==> src/rtl/keyed_mux_bank.sv <==
// Bank of NUM_SITES keyed 4:1 selectors behind one serially loaded key register.
// Optional macro KEY_PARITY_EN appends an even-parity bit to the load and adds a FAULT state.
module keyed_mux_bank #(
    parameter int NUM_SITES = 5,
    parameter int W         = 1,
    localparam int KW       = 2 * NUM_SITES,
    localparam int CW       = $clog2(KW + 2)
) (
    input  logic                      clk,
    input  logic                      rst,
    input  logic [NUM_SITES*4*W-1:0]  cand_i,
    input  logic                      key_bit_i,
    input  logic                      key_vld_i,
    output logic                      key_rdy_o,
    input  logic                      key_clr_i,
    output logic [NUM_SITES*W-1:0]    mux_o,
    output logic                      mux_vld_o,
    output logic                      key_loaded_o,
    output logic [CW-1:0]             key_cnt_o,
    output logic                      key_err_o
);

`ifdef KEY_PARITY_EN
    localparam int LOAD_LEN = KW + 1;
    typedef enum logic [1:0] {IDLE, SHIFT, ARMED, FAULT} state_t;
`else
    localparam int LOAD_LEN = KW;
    typedef enum logic [1:0] {IDLE, SHIFT, ARMED} state_t;
`endif

    state_t                   r_state;
    state_t                   w_state_nxt;
    logic [KW-1:0]            r_key;
    logic [CW-1:0]            r_cnt;
    logic                     r_rdy;
    logic [NUM_SITES*W-1:0]   r_mux;
    logic [NUM_SITES*W-1:0]   w_mux_sel;
    logic                     r_mux_vld;
    logic                     w_accept;
    logic                     w_last;

    assign w_accept = key_vld_i && r_rdy && !key_clr_i;
    assign w_last   = w_accept && (r_cnt == CW'(LOAD_LEN - 1));

`ifdef KEY_PARITY_EN
    logic w_parity_ok;
    // Even parity: stored key bits plus the parity bit must XOR to zero.
    assign w_parity_ok = ~((^r_key) ^ key_bit_i);
`endif

    always_ff @(posedge clk or posedge rst) begin
        if (rst) begin
            r_state <= IDLE;
        end else begin
            r_state <= w_state_nxt;
        end
    end

    always_comb begin
        w_state_nxt = r_state;
        if (key_clr_i) begin
            w_state_nxt = IDLE;
        end else begin
            case (r_state)
                IDLE, SHIFT: begin
                    if (w_last) begin
`ifdef KEY_PARITY_EN
                        w_state_nxt = w_parity_ok ? ARMED : FAULT;
`else
                        w_state_nxt = ARMED;
`endif
                    end else if (w_accept) begin
                        w_state_nxt = SHIFT;
                    end
                end
                default: w_state_nxt = r_state;
            endcase
        end
    end

    // Site s index is {key[2s], key[2s+1]} with key[2s] as the MSB.
    always_comb begin
        w_mux_sel = '0;
        for (int unsigned s = 0; s < NUM_SITES; s++) begin
            logic [1:0] idx;
            idx = {r_key[2*s], r_key[2*s+1]};
            w_mux_sel[s*W +: W] = cand_i[(4*s + idx)*W +: W];
        end
    end

    always_ff @(posedge clk or posedge rst) begin
        if (rst) begin
            r_key     <= '0;
            r_cnt     <= '0;
            r_rdy     <= 1'b0;
            r_mux     <= '0;
            r_mux_vld <= 1'b0;
        end else if (key_clr_i) begin
            r_key     <= '0;
            r_cnt     <= '0;
            r_rdy     <= 1'b1;
            r_mux     <= '0;
            r_mux_vld <= 1'b0;
        end else begin
            r_rdy <= (w_state_nxt == IDLE) || (w_state_nxt == SHIFT);
            if (w_accept) begin
                r_cnt <= r_cnt + 1'b1;
                // The parity bit (count == KW) is checked but never shifted in.
                if (r_cnt < CW'(KW)) begin
                    r_key <= {key_bit_i, r_key[KW-1:1]};
                end
            end
            r_mux     <= (r_state == ARMED) ? w_mux_sel : '0;
            r_mux_vld <= (r_state == ARMED);
        end
    end

    assign key_rdy_o    = r_rdy;
    assign key_cnt_o    = r_cnt;
    assign mux_o        = r_mux;
    assign mux_vld_o    = r_mux_vld;
    assign key_loaded_o = (r_state == ARMED);
`ifdef KEY_PARITY_EN
    assign key_err_o    = (r_state == FAULT);
`else
    assign key_err_o    = 1'b0;
`endif

endmodule
==> config.mk <==
export PLATFORM = ihp-sg13g2
export DESIGN_NAME = keyed_mux_bank
export DESIGN_NICKNAME = d
export VERILOG_FILES = /design/src/rtl/keyed_mux_bank.sv
export SDC_FILE = /design/constraint.sdc
export NUM_CORES = 1
export LEC_CHECK = 0
export BUFFER_PORTS_ARGS = -buffer_cell sg13g2_buf_2
export CAP_MARGIN = 20
export CELL_PAD_IN_SITES_DETAIL_PLACEMENT = 1
export CELL_PAD_IN_SITES_GLOBAL_PLACEMENT = 2
export CORE_UTILIZATION = 34
export DETAILED_ROUTE_END_ITERATION = 7
export PLACE_DENSITY_LB_ADDON = 0.1
export SKIP_CTS_REPAIR_TIMING = 1
export SLEW_MARGIN = 20
export SYNTH_ARGS = -nofsm -noshare
export SYNTH_HDL_FRONTEND = slang
export SYNTH_SLANG_ARGS = --single-unit
==> constraint.sdc <==
create_clock -name clk -period 0.9 [get_ports clk]
set_clock_uncertainty 0.05 [all_clocks]
set_input_delay 0.135 -clock clk [delete_from_list [all_inputs] [get_ports clk]]
set_output_delay 0.135 -clock clk [all_outputs]
set_load 0.005 [all_outputs]
### Word level (Yosys, flattened, before mapping)

Index checks and enable logic that the tools add are counted.

* flip-flop bits (word level): 23
* input port bits: 25
* word-level logic and storage cells: 45

* $add $sub $neg: 5
* magnitude comparators: 1
* equal/unequal tests: 4
* shift-type cells: 5
* muxes and demuxes: 13
* reductions and logical operators: 11

Operator list (count)
* 20-bit by 6-bit indexed part select with 1-bit output: 2
* 10-bit 2-to-1 mux: 3
* 20-bit by 3-bit indexed part select with 1-bit output: 1
* 20-bit by 5-bit indexed part select with 1-bit output: 1
* 20-bit by 7-bit indexed part select with 1-bit output: 1
* 4-bit by 2-bit adder with 5-bit output, first input constant: 2
* 5-bit 2-to-1 mux: 2
* 2-bit 2-to-1 mux: 4
* 4-bit 2-to-1 mux: 2
* 5-bit by 2-bit adder with 6-bit output, first input constant: 1
* 3-bit by 2-bit adder with 4-bit output, first input constant: 1
* 4-bit by 1-bit adder with 4-bit output, second input constant: 1
* 2-bit by 1-bit equality test with 1-bit output, second input constant: 2
* 4-bit equality test, second input constant: 1
* 2-bit logical NOT: 2
* 4-bit less-than comparator, second input constant: 1
* 2-bit nonzero test: 2
* 1-bit logical AND: 3
* 2-bit equality test, second input constant: 1
* 1-bit 2-to-1 mux: 2
* 2-bit AND reduction: 1
* 2-bit OR reduction: 1
* 1-bit logical NOT: 1
* 1-bit logical OR: 1

### Depth between registers and ports, before layout

Gate-level depths: netlist (run 1).

* depth in word-level cells: 9
* mapped depth: 5
* gate-level depth less buffers: 3

### Worst setup path after synthesis (run 1)

OpenSTA, ideal clock, no wires.

* kind: register to register
* start point: register r_rdy, in the netlist key_rdy_o
* end point: register r_state[0]
* setup time: 0.132 ns
* arrival: 0.617 ns
* data required time: 0.718 ns
* path slack: 0.100 ns
* stages on the path, launching flop included: 5
* buffers on the path: 1
* path through: dfrbpq_1 > and2_1 > buf_4 > and4_1 > a221oi_1

* longest elaborated chain between the ends: 6
* elaborated cells on any way between the ends: 7

RTL lines
* from (decl): line 35 `logic r_rdy;`
* from (signal assigned): line 105 `r_rdy <= (w_state_nxt == IDLE) || (w_state_nxt == SHIFT);`
* 1-bit logical AND * (2 in a row): line 42 `assign w_accept = key_vld_i && r_rdy && !key_clr_i;`
* 2-bit 2-to-1 mux / 1-bit logical AND (equally long branches): line 72, 43
* 2-bit 2-to-1 mux *: line 66 `if (w_last) begin`
* 2-bit 2-to-1 mux *: line 64 `case (r_state)`
* 2-bit 2-to-1 mux *: line 61 `if (key_clr_i) begin`
* net w_state_nxt[0]: line 32 `state_t w_state_nxt;`
* to (signal assigned): line 55 `r_state <= w_state_nxt;`
* to (decl): line 31 `state_t r_state;`

The timed path passes the listed nets; every way through them passes the cells marked *.
A chain may end at the register's enable or synchronous reset.

### Final worst setup path (run 1)

Ends and elaborated chain as after synthesis.

==> metrics list, run 1 <==
- A synthesized cell averages 19.96 sq um.
- STA classifies the critical path startpoint as a flop.
* Routed wire length: 3953 microns
- First-pass GRT wire length: 6084 microns
* Post-synth cell types: 22
* Post-layout min period: 0.8564 ns
* Total gr overflow: 0
- The clock reaches the later pin of the worst-skew pair after 0.19 ns.
- The final critical path takes up 95.15% of the cycle.
- Wire length the detailed router placed on Metal2: 2075 microns
- Instance count of the mapped netlist: 101
- During I/O placement, the number of pins put on the boundary was 38.
- Worst stage delay on the critical path: 0.21 ns
- The most used flip-flop cell after synthesis is sg13g2_dfrbpq_1.
- WP data required: 0.90 ns
* Static leakage power: 202.8 nW
- Cell family contributing the most delay on the critical path: flip-flops
- Die span in y: 112 microns
- The floorplan has 20 rows.
- The number of hold-slack violations in the final timing report was 0.
* Die Width: 112 microns
* Drt via density: 5.500
- Largest net degree at the start of global routing: 9
- Critical Path End Type: flop
- Highest fanout seen on the critical path: 8
* Fill cell count: 412
- Area occupied by multi-input gates: 685.8 sq um
- Leaving out fill and tap cells, the most frequent cell in the layout is sg13g2_buf_2.
- Synthesis-stage register bit count: 23
- Starting Density: 34.94%
- For this design, the slowest cell found on the critical path is sg13g2_dfrbpq_2.
- Metal4 Routed Length: 15 microns
- The post-route netlist has 33.55% of its cells at a drive strength greater than 1.
- Clock tree synthesis inserted a total of 5 buffers.
* RePlAce Congestion: 0.5207
- The critical path crosses 4 cells after its start point.
* Total GRT Usage: 4.580%
- Share of the yosys chip area belonging to registers: 55.90%
- Number of H-tree levels: 2
- Clock net sink count: 23
* Die area: 12540 sq um
* Reg area: 1130 sq um
- Top library cells by usage in the layout, fill and taps aside: sg13g2_buf_2, sg13g2_dfrbpq_1, sg13g2_inv_1
- Synth Cell Area: 2016 sq um
* Post-DP HPWL: 3173 microns
- Final non-filler cell total: 152
* Total of warnings raised by yosys: 1
- Antenna cells: 0
* DRC violations left: 0
* Post-Synthesis Net Count: 126
- Worst-margin pin slew: 0.1991 ns
* Worst Path Class, Setup: flop to flop
- Worst path cell trace: and2_2 -> buf_4 -> nand2_1 -> a221oi_1
- Maximum VDD drop: 5.941 mV
* Total Neg Setup Slack: 0 ns
* Area growth, synth to finish: 23.31%
- Number of max-cap violations: 0
* Post-CTS clock slew at the launch and capture registers of the worst setup and hold paths: 0.04 ns
* Final-report setup violation count: 0
- The clock passes through at most 2 buffers.
- Number of antenna violations at the first check in global routing: 0
- Data on the critical path arrives at its endpoint at 0.85 ns.
- Once placement completed, the tool counted placed cells totaling 144.
* DRC violation total after the first TritonRoute iteration: 30
- Hold WC Path Type: input port to flop
- The number of buffers and inverters on the critical path is 1.
- During placement, the flow inserted port buffers numbering 36.
* Cells on worst reg2reg path: 4
- The region available for standard cell placement spans 5770 sq um.
- Detail Route Metal3 WL: 1862 microns
- WL/cell: 26.01 microns
- Dividing total power by cell area gives a power density of 789.8 nW/um^2.
- Measured against its own limit, the worst slew margin works out to 92.06%.
- CTS placed an instance of sg13g2_buf_4 at the clock tree root.
- The first TritonRoute pass finished after 2 iterations.
- Tap cell count: 0
- Run status: completed
* Final ANT Viol Nets: 0
* Number of global-route vias before repair: 937
* Final Net Count: 178
- Setup repair after global routing missed its margin: true
- Routed vias: 836
- Timing-limited maximum frequency: 1168 MHz
* Max-slew violation count: 0
* Clock tree from TritonCTS: built
- The number of max-fanout violations in the final report was 0.
- Worst hold stages: 2
## metrics by stage
stage	setup WS [ns]	hold WS [ns]	power [mW]	area [sq um]	utilization (%)
6_report	0.04364	0.04518	1.963	2486	43.08
5_1_grt	-0.01511	0.03430	2.040	2486	43.08
4_1_cts	-0.05507	0.03818	1.978	2457	42.58
3_5_place_dp	-0.02615	0.2300	1.555	2379	41.23
3_3_place_gp	-0.04065	0.2318	1.552	2379	41.23
2_1_floorplan	0.1001	0.1899	1.490	2016	-
## metal layers
layer	vias up	part of all wire, %	GRT usage (%)
Metal1	475	-	-
Metal2	359	52	11.06
Metal3	2	47	7.659
Metal4	0	0.38	0
Metal5	-	0	0
## report_power, final
part | total [mW] | switching, mW | internal [mW]
clock network | 0.421 | 0.212 | 0.208
registers | 1.40 | 0.00784 | 1.39
logic | 0.141 | 0.0651 | 0.0756
total | 1.96 | 0.285 | 1.68
## synthesized netlist by cell type, types with 2 or more instances
| master | count | share of area (%) |
|---|---|---|
| sg13g2_buf_4 | 3 | 2.2 |
| sg13g2_buf_2 | 2 | 0.90 |
| sg13g2_dfrbpq_1 | 23 | 56 |
| sg13g2_nand4_1 | 12 | 6.5 |
| sg13g2_and2_1 | 7 | 3.2 |
| sg13g2_nor2b_1 | 2 | 0.90 |
| sg13g2_buf_8 | 2 | 2.3 |
| sg13g2_nor2_1 | 6 | 2.2 |
| sg13g2_inv_1 | 15 | 4.1 |
| sg13g2_mux4_1 | 5 | 9.5 |
| sg13g2_xnor2_1 | 2 | 1.4 |
| sg13g2_o21ai_1 | 12 | 5.4 |
## logic make-up (layout without fill, tap and decap cells)
| family | Yosys count | count (layout) | synth area share (%) |
|---|---|---|---|
| mux | 6 | 6 | 10.35 |
| compound gates | 15 | 15 | 7.201 |
| simple gates | 30 | 30 | 14.22 |
| other cells | 1 | 1 | 0.3600 |
| flops | 23 | 23 | 55.90 |
| buf+inv | 23 | 74 | 9.811 |
| xor+xnor | 3 | 3 | 2.160 |
## area by class of cell
| class | instances | share of cell area, % |
|---|---|---|
| Tie cell | 1 | 0.2920 |
| Clock buffer | 5 | 2.920 |
| Sequential cell | 23 | 45.47 |
| Timing Repair Buffer | 53 | 20.22 |
| Multi-Input combinational cell | 54 | 27.59 |
| Inverter | 15 | 3.285 |
| Clock inverter | 1 | 0.2190 |
## registers in the layout, indices dropped and copies added, names as in the netlist
| register | flops |
|---|---|
| r_key | 10 |
| mux_o | 5 |
| key_cnt_o | 4 |
| r_state | 2 |
| key_rdy_o | 1 |
| mux_vld_o | 1 |
## worst paths after layout
path                             from          to  slack, ns
min                         key_clr_i  r_state[1]       0.05
max in group asynchronous         rst    r_key[1]       0.36
min reg2reg                r_state[1]   key_rdy_o       0.25
max                         key_rdy_o  r_state[0]       0.04
min in group asynchronous         rst    mux_o[4]       0.26
max reg2reg                 key_rdy_o  r_state[0]       0.04
Power figures use the tool's default switching activity.
==> run 2: changes to the inputs <==
CTS_CLUSTER_SIZE = 4   (was unset)
RECOVER_POWER = 25   (was unset)
==> metrics list, run 2 (synthesis gave the netlist of run 1 again) <==
* Run status: completed
* Most common cell after layout, fill and taps aside: sg13g2_buf_2
- In this run the tightest slew margin relative to its limit is 89.93%.
- The top cell types in the final layout, fill and taps aside, are sg13g2_buf_2, sg13g2_dfrbpq_1, sg13g2_inv_1.
* Timing-limited maximum frequency: 1167 MHz
* Number of buffers created by CTS: 5
* Global-route Metal4 utilization: 0%
* Reg2Reg Capture Point: r_state[0]
- Starting Density: 34.94%
* Count of pins on the block boundary: 38
* Die area: 12540 sq um
* Worst reg-to-reg setup slack: 0.04 ns
* Total GRT Usage: 4.580%
* Number of antenna violations at the first check in global routing: 0
- Worst stage delay on the critical path: 0.21 ns
* Final cell area excluding filler cells: 2469 sq um
- The final route contains 837 vias.
- The first global-routing pass estimated 6084 microns of wire.
* Max-slew violation count: 0
* DRC violation total after the first TritonRoute iteration: 30
- Subtracting the final worst setup slack from the clock period gives 0.8569 ns.
- The critical path is of the flop to flop type.
- For this run, global-route usage on Metal2 was measured as 11.06%.
- Post-CTS clock slew at the launch and capture registers of the worst setup and hold paths: 0.04 ns
- Final ANT Viol Nets: 0
- Fill cell count: 414
- Number of H-tree levels: 2
- The worst hold path belongs to the class input port to flop.
- For the pin with the worst max-slew slack, the measured transition is 0.2525 ns.
* CTS Root Cell: sg13g2_buf_4
* Highest fanout seen on the critical path: 8
- Source-to-sink clock delay at the later pin of the worst-skew pair: 0.19 ns
- Area growth, synth to finish: 22.50%
- Arrival time reported for the critical path endpoint: 0.85 ns
- Prior to clock tree synthesis, the placed netlist has a worst setup slack of -0.02615 ns.
- STA classifies the critical path endpoint as a flop.
* Tap cell count: 0
- The repair_antennas step left the layout with diodes totalling 0.
* Drt via density: 5.507
- Largest net degree at the start of global routing: 9
- Summing all multi-input logic gate instances after layout gives 685.8 sq um.
* Power density of the placed cells: 793.5 nW/um^2
* Routed wire length: 3949 microns
- Setup violations remaining at the end of the flow were counted as 0.
* Cells on worst reg2reg path: 4
* Maximum VDD drop: 5.965 mV
- For this run, the post-layout net count is 178.
* Total gr overflow: 0
- The worst setup path is launched from a flop.
- The startpoint identified for the worst register-to-register timing path is key_rdy_o.
* DRC violations left: 0
- Once layout is complete, the cells apart from fillers number 152.
- Setup repair after global routing missed its margin: true
- Max-cap violations in this run came to 0.
* Max stage delay cell, worst path: sg13g2_dfrbpq_2
- Clock tree from TritonCTS: built
- Fraction of layout instances using a drive strength above 1: 32.89%
- Maximum root-to-sink buffer count: 2
- Number of global-route vias before repair: 937
- In this run the tool buffered the top-level ports with 36 buffer cells.
- Count of cell instances traversed by the critical path: 4
* Cell count after placement: 144
- After global routing, the most crowded layer is Metal2.
* Final clock period utilization by the worst path: 95.21%
- CP Buf/Inv Count: 1
- The first TritonRoute pass finished after 2 iterations.
* Destination of the worst hold path: r_state[1]
* Fraction of Metal3 tracks used by global routing: 7.659%
- At the worst endpoint, the required time is 0.90 ns.
- The detailed router put a total of 2071 microns of wire on Metal2.
- Registers take 1130 sq um.
- The number of hold-slack violations in the final timing report is 0.
- Wire segments on Metal3 add up to 1862 microns in the final route.
- In this run the most critical hold path is launched from key_clr_i.
* Static leakage power: 203.0 nW
- WL/cell: 25.98 microns
* Design Power: 1.959 mW
- The floorplan has 20 rows.
- After legalization and detailed placement, the total HPWL measured 3173 microns.
- Flip-flop count of the largest register, all copies and words added: 10
- Pins over their fanout limit: 0
- The critical path goes through and2_2 -> buf_4 -> nand2_1 -> a221oi_1.
- After detailed placement, the total cell area comes to 2379 sq um.
- The worst hold path was traced through 2 stages.
* Core footprint: 5770 sq um
- Clock tree synthesis found a total of 23 sinks.
- Metal4 Routed Length: 15 microns
- Cell family contributing the most delay on the critical path: flip-flops
- Register bank with the most flops: r_key
- RePlAce Congestion: 0.5207
- Measured along the x axis, the die boundary spans 112 microns.
* Die span in y: 112 microns
- Once routing completed, OpenROAD measured the worst setup slack at 0.04309 ns.
## run 2: changes by cell type in the layout (fill, tap and decap cells not counted)
cell          before  now
sg13g2_buf_1      10   11
sg13g2_buf_8       2    1
## run 2: cell type report
class	count	share of cell area, %
Multi-Input combinational cell	54	27.77
Tie cell	1	0.2939
Clock inverter	1	0.2204
Timing Repair Buffer	53	19.69
Clock buffer	5	2.939
Sequential cell	23	45.78
Inverter	15	3.306
## run 2: per-stage QoR
| stage | hold slack (ns) | TNS (ns) | utilization, % |
|---|---|---|---|
| after floorplan | 0.1899 | 0 | - |
| after global placement | 0.2318 | -0.1710 | 41.23 |
| after detailed placement | 0.2300 | -0.09286 | 41.23 |
| after CTS | 0.03818 | -0.3395 | 42.58 |
| after global routing | 0.03430 | -0.05324 | 42.80 |
| final | 0.04594 | 0 | 42.80 |
## run 2: routing by layer
layer | up-vias | share of wire, %
Metal5 | - | 0
Metal4 | 0 | 0.38
Metal3 | 2 | 47
Metal1 | 475 | -
Metal2 | 360 | 52
## run 2: worst max-delay path by stage
stage / endpoint / startpoint / slack, ns
2_1_floorplan: r_state[0] / key_rdy_o / 0.10
6_report: r_state[0] / key_rdy_o / 0.04
3_5_place_dp: r_state[0] / key_rdy_o / -0.03
5_1_grt: r_key[5] / key_cnt_o[1] / -0.02
4_1_cts: r_key[5] / key_rdy_o / -0.06
3_3_place_gp: r_key[5] / key_rdy_o / -0.04
## run 2: report_power, final
| part | switching (mW) | internal (mW) |
|---|---|---|
| logic | 0.0646 | 0.0722 |
| clock network | 0.213 | 0.208 |
| registers | 0.00784 | 1.39 |
| total | 0.285 | 1.67 |
==> run 3: changes to the inputs <==
ABC_AREA = 1   (was unset)
CORE_UTILIZATION = 32   (was 34)
==> metrics list, run 3 <==
* # port buffers: 36
- DRC violation total after the first TritonRoute iteration: 25
- The first global-routing pass estimated 6487 microns of wire.
- Number of max-cap violations: 0
* Power density of the placed cells: 820.1 nW/um^2
- The library cell used most frequently in the layout, excluding fill and tap cells, is sg13g2_buf_2.
- Worst-margin pin slew: 0.2295 ns
- Cells on worst reg2reg path: 7
* Final Net Count: 207
* Synthesis-stage register bit count: 23
- Source-to-sink clock delay at the later pin of the worst-skew pair: 0.19 ns
- Core footprint: 5951 sq um
- Reg2Reg Capture Point: r_key[7]
- Data on the critical path is required at its endpoint by 0.92 ns.
- The die is 114.3 microns tall.
* Arrival time reported for the critical path endpoint: 0.85 ns
* WL/cell: 22.71 microns
- Die area: 13060 sq um
* Number of search-and-repair iterations in the first detailed-routing pass: 4
- Source of the worst hold timing path: key_bit_i
- Clock tree from TritonCTS: built
- After detailed placement, the total cell area comes to 2388 sq um.
- Largest net degree at the start of global routing: 9
- The number of max-fanout violations in the final report was 0.
* Critical Path End Type: flop
* Static leakage power: 207.7 nW
* Run status: completed
- Library cell with the highest instance count after synthesis: sg13g2_dfrbpq_1
* Total GRT Usage: 4.632%
* Post-synth top cells: sg13g2_dfrbpq_1, sg13g2_nand2_1, sg13g2_inv_1, sg13g2_nand2b_1, sg13g2_o21ai_1
- Highest fanout seen on the critical path: 8
* Area contributors post-synth: sg13g2_dfrbpq_1, sg13g2_nand2b_1, sg13g2_nand2_1
- For this run, the number of Yosys warnings is 1.
* Final cell area excluding filler cells: 2527 sq um
- OpenSTA, run right after detailed placement, puts the worst setup slack at 0.008774 ns.
- The congestion estimate from routability-driven global placement came to 0.5028.
- More flip-flops sit in one register than any other, and that register is r_key.
- The smallest clock period supported by the final layout is computed as 0.8284 ns.
* Maximum root-to-sink buffer count: 2
- STA classifies the critical path startpoint as a flop.
- The biggest area contributor in the post-synthesis netlist is sg13g2_dfrbpq_1.
* Clock net sink count: 23
* Worst setup path startpoint: key_rdy_o
- Area fraction of the dominant cell type after synthesis: 56.05%
- Hold WC Path Type: input port to flop
- Number of global-route vias before repair: 1040
- Tap cell count: 0
- Antenna cells: 0
* Final clock period utilization by the worst path: 92.04%
- The cell count after synthesis came out at 129.
- In the layout the commonest cells are sg13g2_buf_2, sg13g2_dfrbpq_1, sg13g2_inv_1.
- Flip-flop count of the largest register, all copies and words added: 10
* Die Width: 114.3 microns
- Final ANT Viol Nets: 0
- For this run, the top clock speed supported by timing is 1207 MHz.
* Syn Area/Cell: 15.58 sq um
- The cell sitting at the root of the clock tree is a sg13g2_buf_4.
- Number of buffers created by CTS: 5
- Share of the yosys chip area belonging to registers: 56.05%
- Setup violations remaining at the end of the flow were counted as 0.
- The number of hold-slack violations in the final timing report was 0.
- Synth Cell Area: 2010 sq um
- Drt via density: 5.210
- The setup check on the worst reg-to-reg path leaves a slack of 0.07 ns.
- In this run the core area contains 20 standard-cell rows.
- DRC violations left: 0
- Post-Synthesis Net Count: 154
- Post-synth cell types: 16
- Summed over all layers, the routed wires come to 4111 microns.
* Max-slew violation count: 0
- Total gr overflow: 0
* Number of antenna violations at the first check in global routing: 0
* Post-DP HPWL: 3293 microns
* Main flop type after synthesis: sg13g2_dfrbpq_1
* Rel. slew slack: 90.85%
- Pin placement for this block handled 38 I/O pins.
- In this run the worst setup path terminates at r_key[7].
- Fill cell count: 443
- Final setup slack of the worst path: 0.07161 ns
* Reg2reg start: key_rdy_o
* Area growth, synth to finish: 25.72%
- Fraction of layout instances using a drive strength above 1: 32.60%
- The H-tree was split into 2 levels.
- Post-CTS clock slew at the launch and capture registers of the worst setup and hold paths: 0.05 ns
* Routed vias: 943
- By startpoint and endpoint, the worst setup path is classified as flop to flop.
- Starting Density: 33.78%
* Maximum VDD drop: 4.665 mV
run 3: layout make-up:
class | instances | area (sq um) | share of cell area, %
inverter | 17 | 97.98 | 3.877
clock buffer | 5 | 72.58 | 2.871
timing repair buffer | 47 | 435.5 | 17.23
tie | 1 | 7.258 | 0.2871
clock inverter | 1 | 5.443 | 0.2154
multi-input combinational | 87 | 774.7 | 30.65
sequential | 23 | 1134 | 44.87
run 3: routing by layer:
layer	share of wire, %	track usage (%)	wire length, microns	vias to the layer above
Metal1	-	-	-	528
Metal2	55	11.18	2269	413
Metal3	45	7.738	1841	2
Metal4	0.024	0	1	0
Metal5	0	0	0	-
run 3: how the worst min path moves through the flow:
stage           endpoint  slack, ns  depth (start not counted)
2_1_floorplan   r_key[9]       0.20                          2
3_3_place_gp   mux_vld_o       0.23                          1
3_5_place_dp   mux_vld_o       0.23                          1
4_1_cts         r_key[9]       0.05                          3
5_1_grt         r_key[9]       0.05                          3
6_report        r_key[9]       0.06                          3
run 3: per-stage QoR:
stage               hold WS (ns)   TNS [ns]  cells  total power [mW]  utilization (%)
floorplan                 0.1956          0    129             1.556                -
global placement          0.2270          0    169             1.651            40.12
detailed placement        0.2303          0    169             1.652            40.12
CTS                      0.05182   -0.05646    175             2.083            41.43
global route             0.05064  -0.003032    181             2.153            42.47
finish                   0.05658          0    181             2.073            42.47
run 3: where the power goes:
group,internal (mW),switching (mW)
logic,0.0960,0.0804
registers,1.43,0.0368
clock network,0.208,0.222
run 3: cell families (layout without fill, tap and decap cells):
logic type | count (synthesis) | after routing | share of synthesized area [%]
other | 1 | 1 | 0.3610
AOI/OAI and AO/OA | 20 | 20 | 9.025
buffers and inverters | 18 | 70 | 5.235
and+or+nand+nor | 67 | 67 | 29.33
DFF | 23 | 23 | 56.05
run 3: critical path: stages, from the launching register on:
cell             delay, ns
sg13g2_dfrbpq_2       0.19
sg13g2_nand2_2        0.07
sg13g2_buf_2          0.10
sg13g2_nand2_1        0.06
sg13g2_nand2_2        0.07
sg13g2_buf_8          0.09
sg13g2_nand2_1        0.03
sg13g2_o21ai_1        0.05
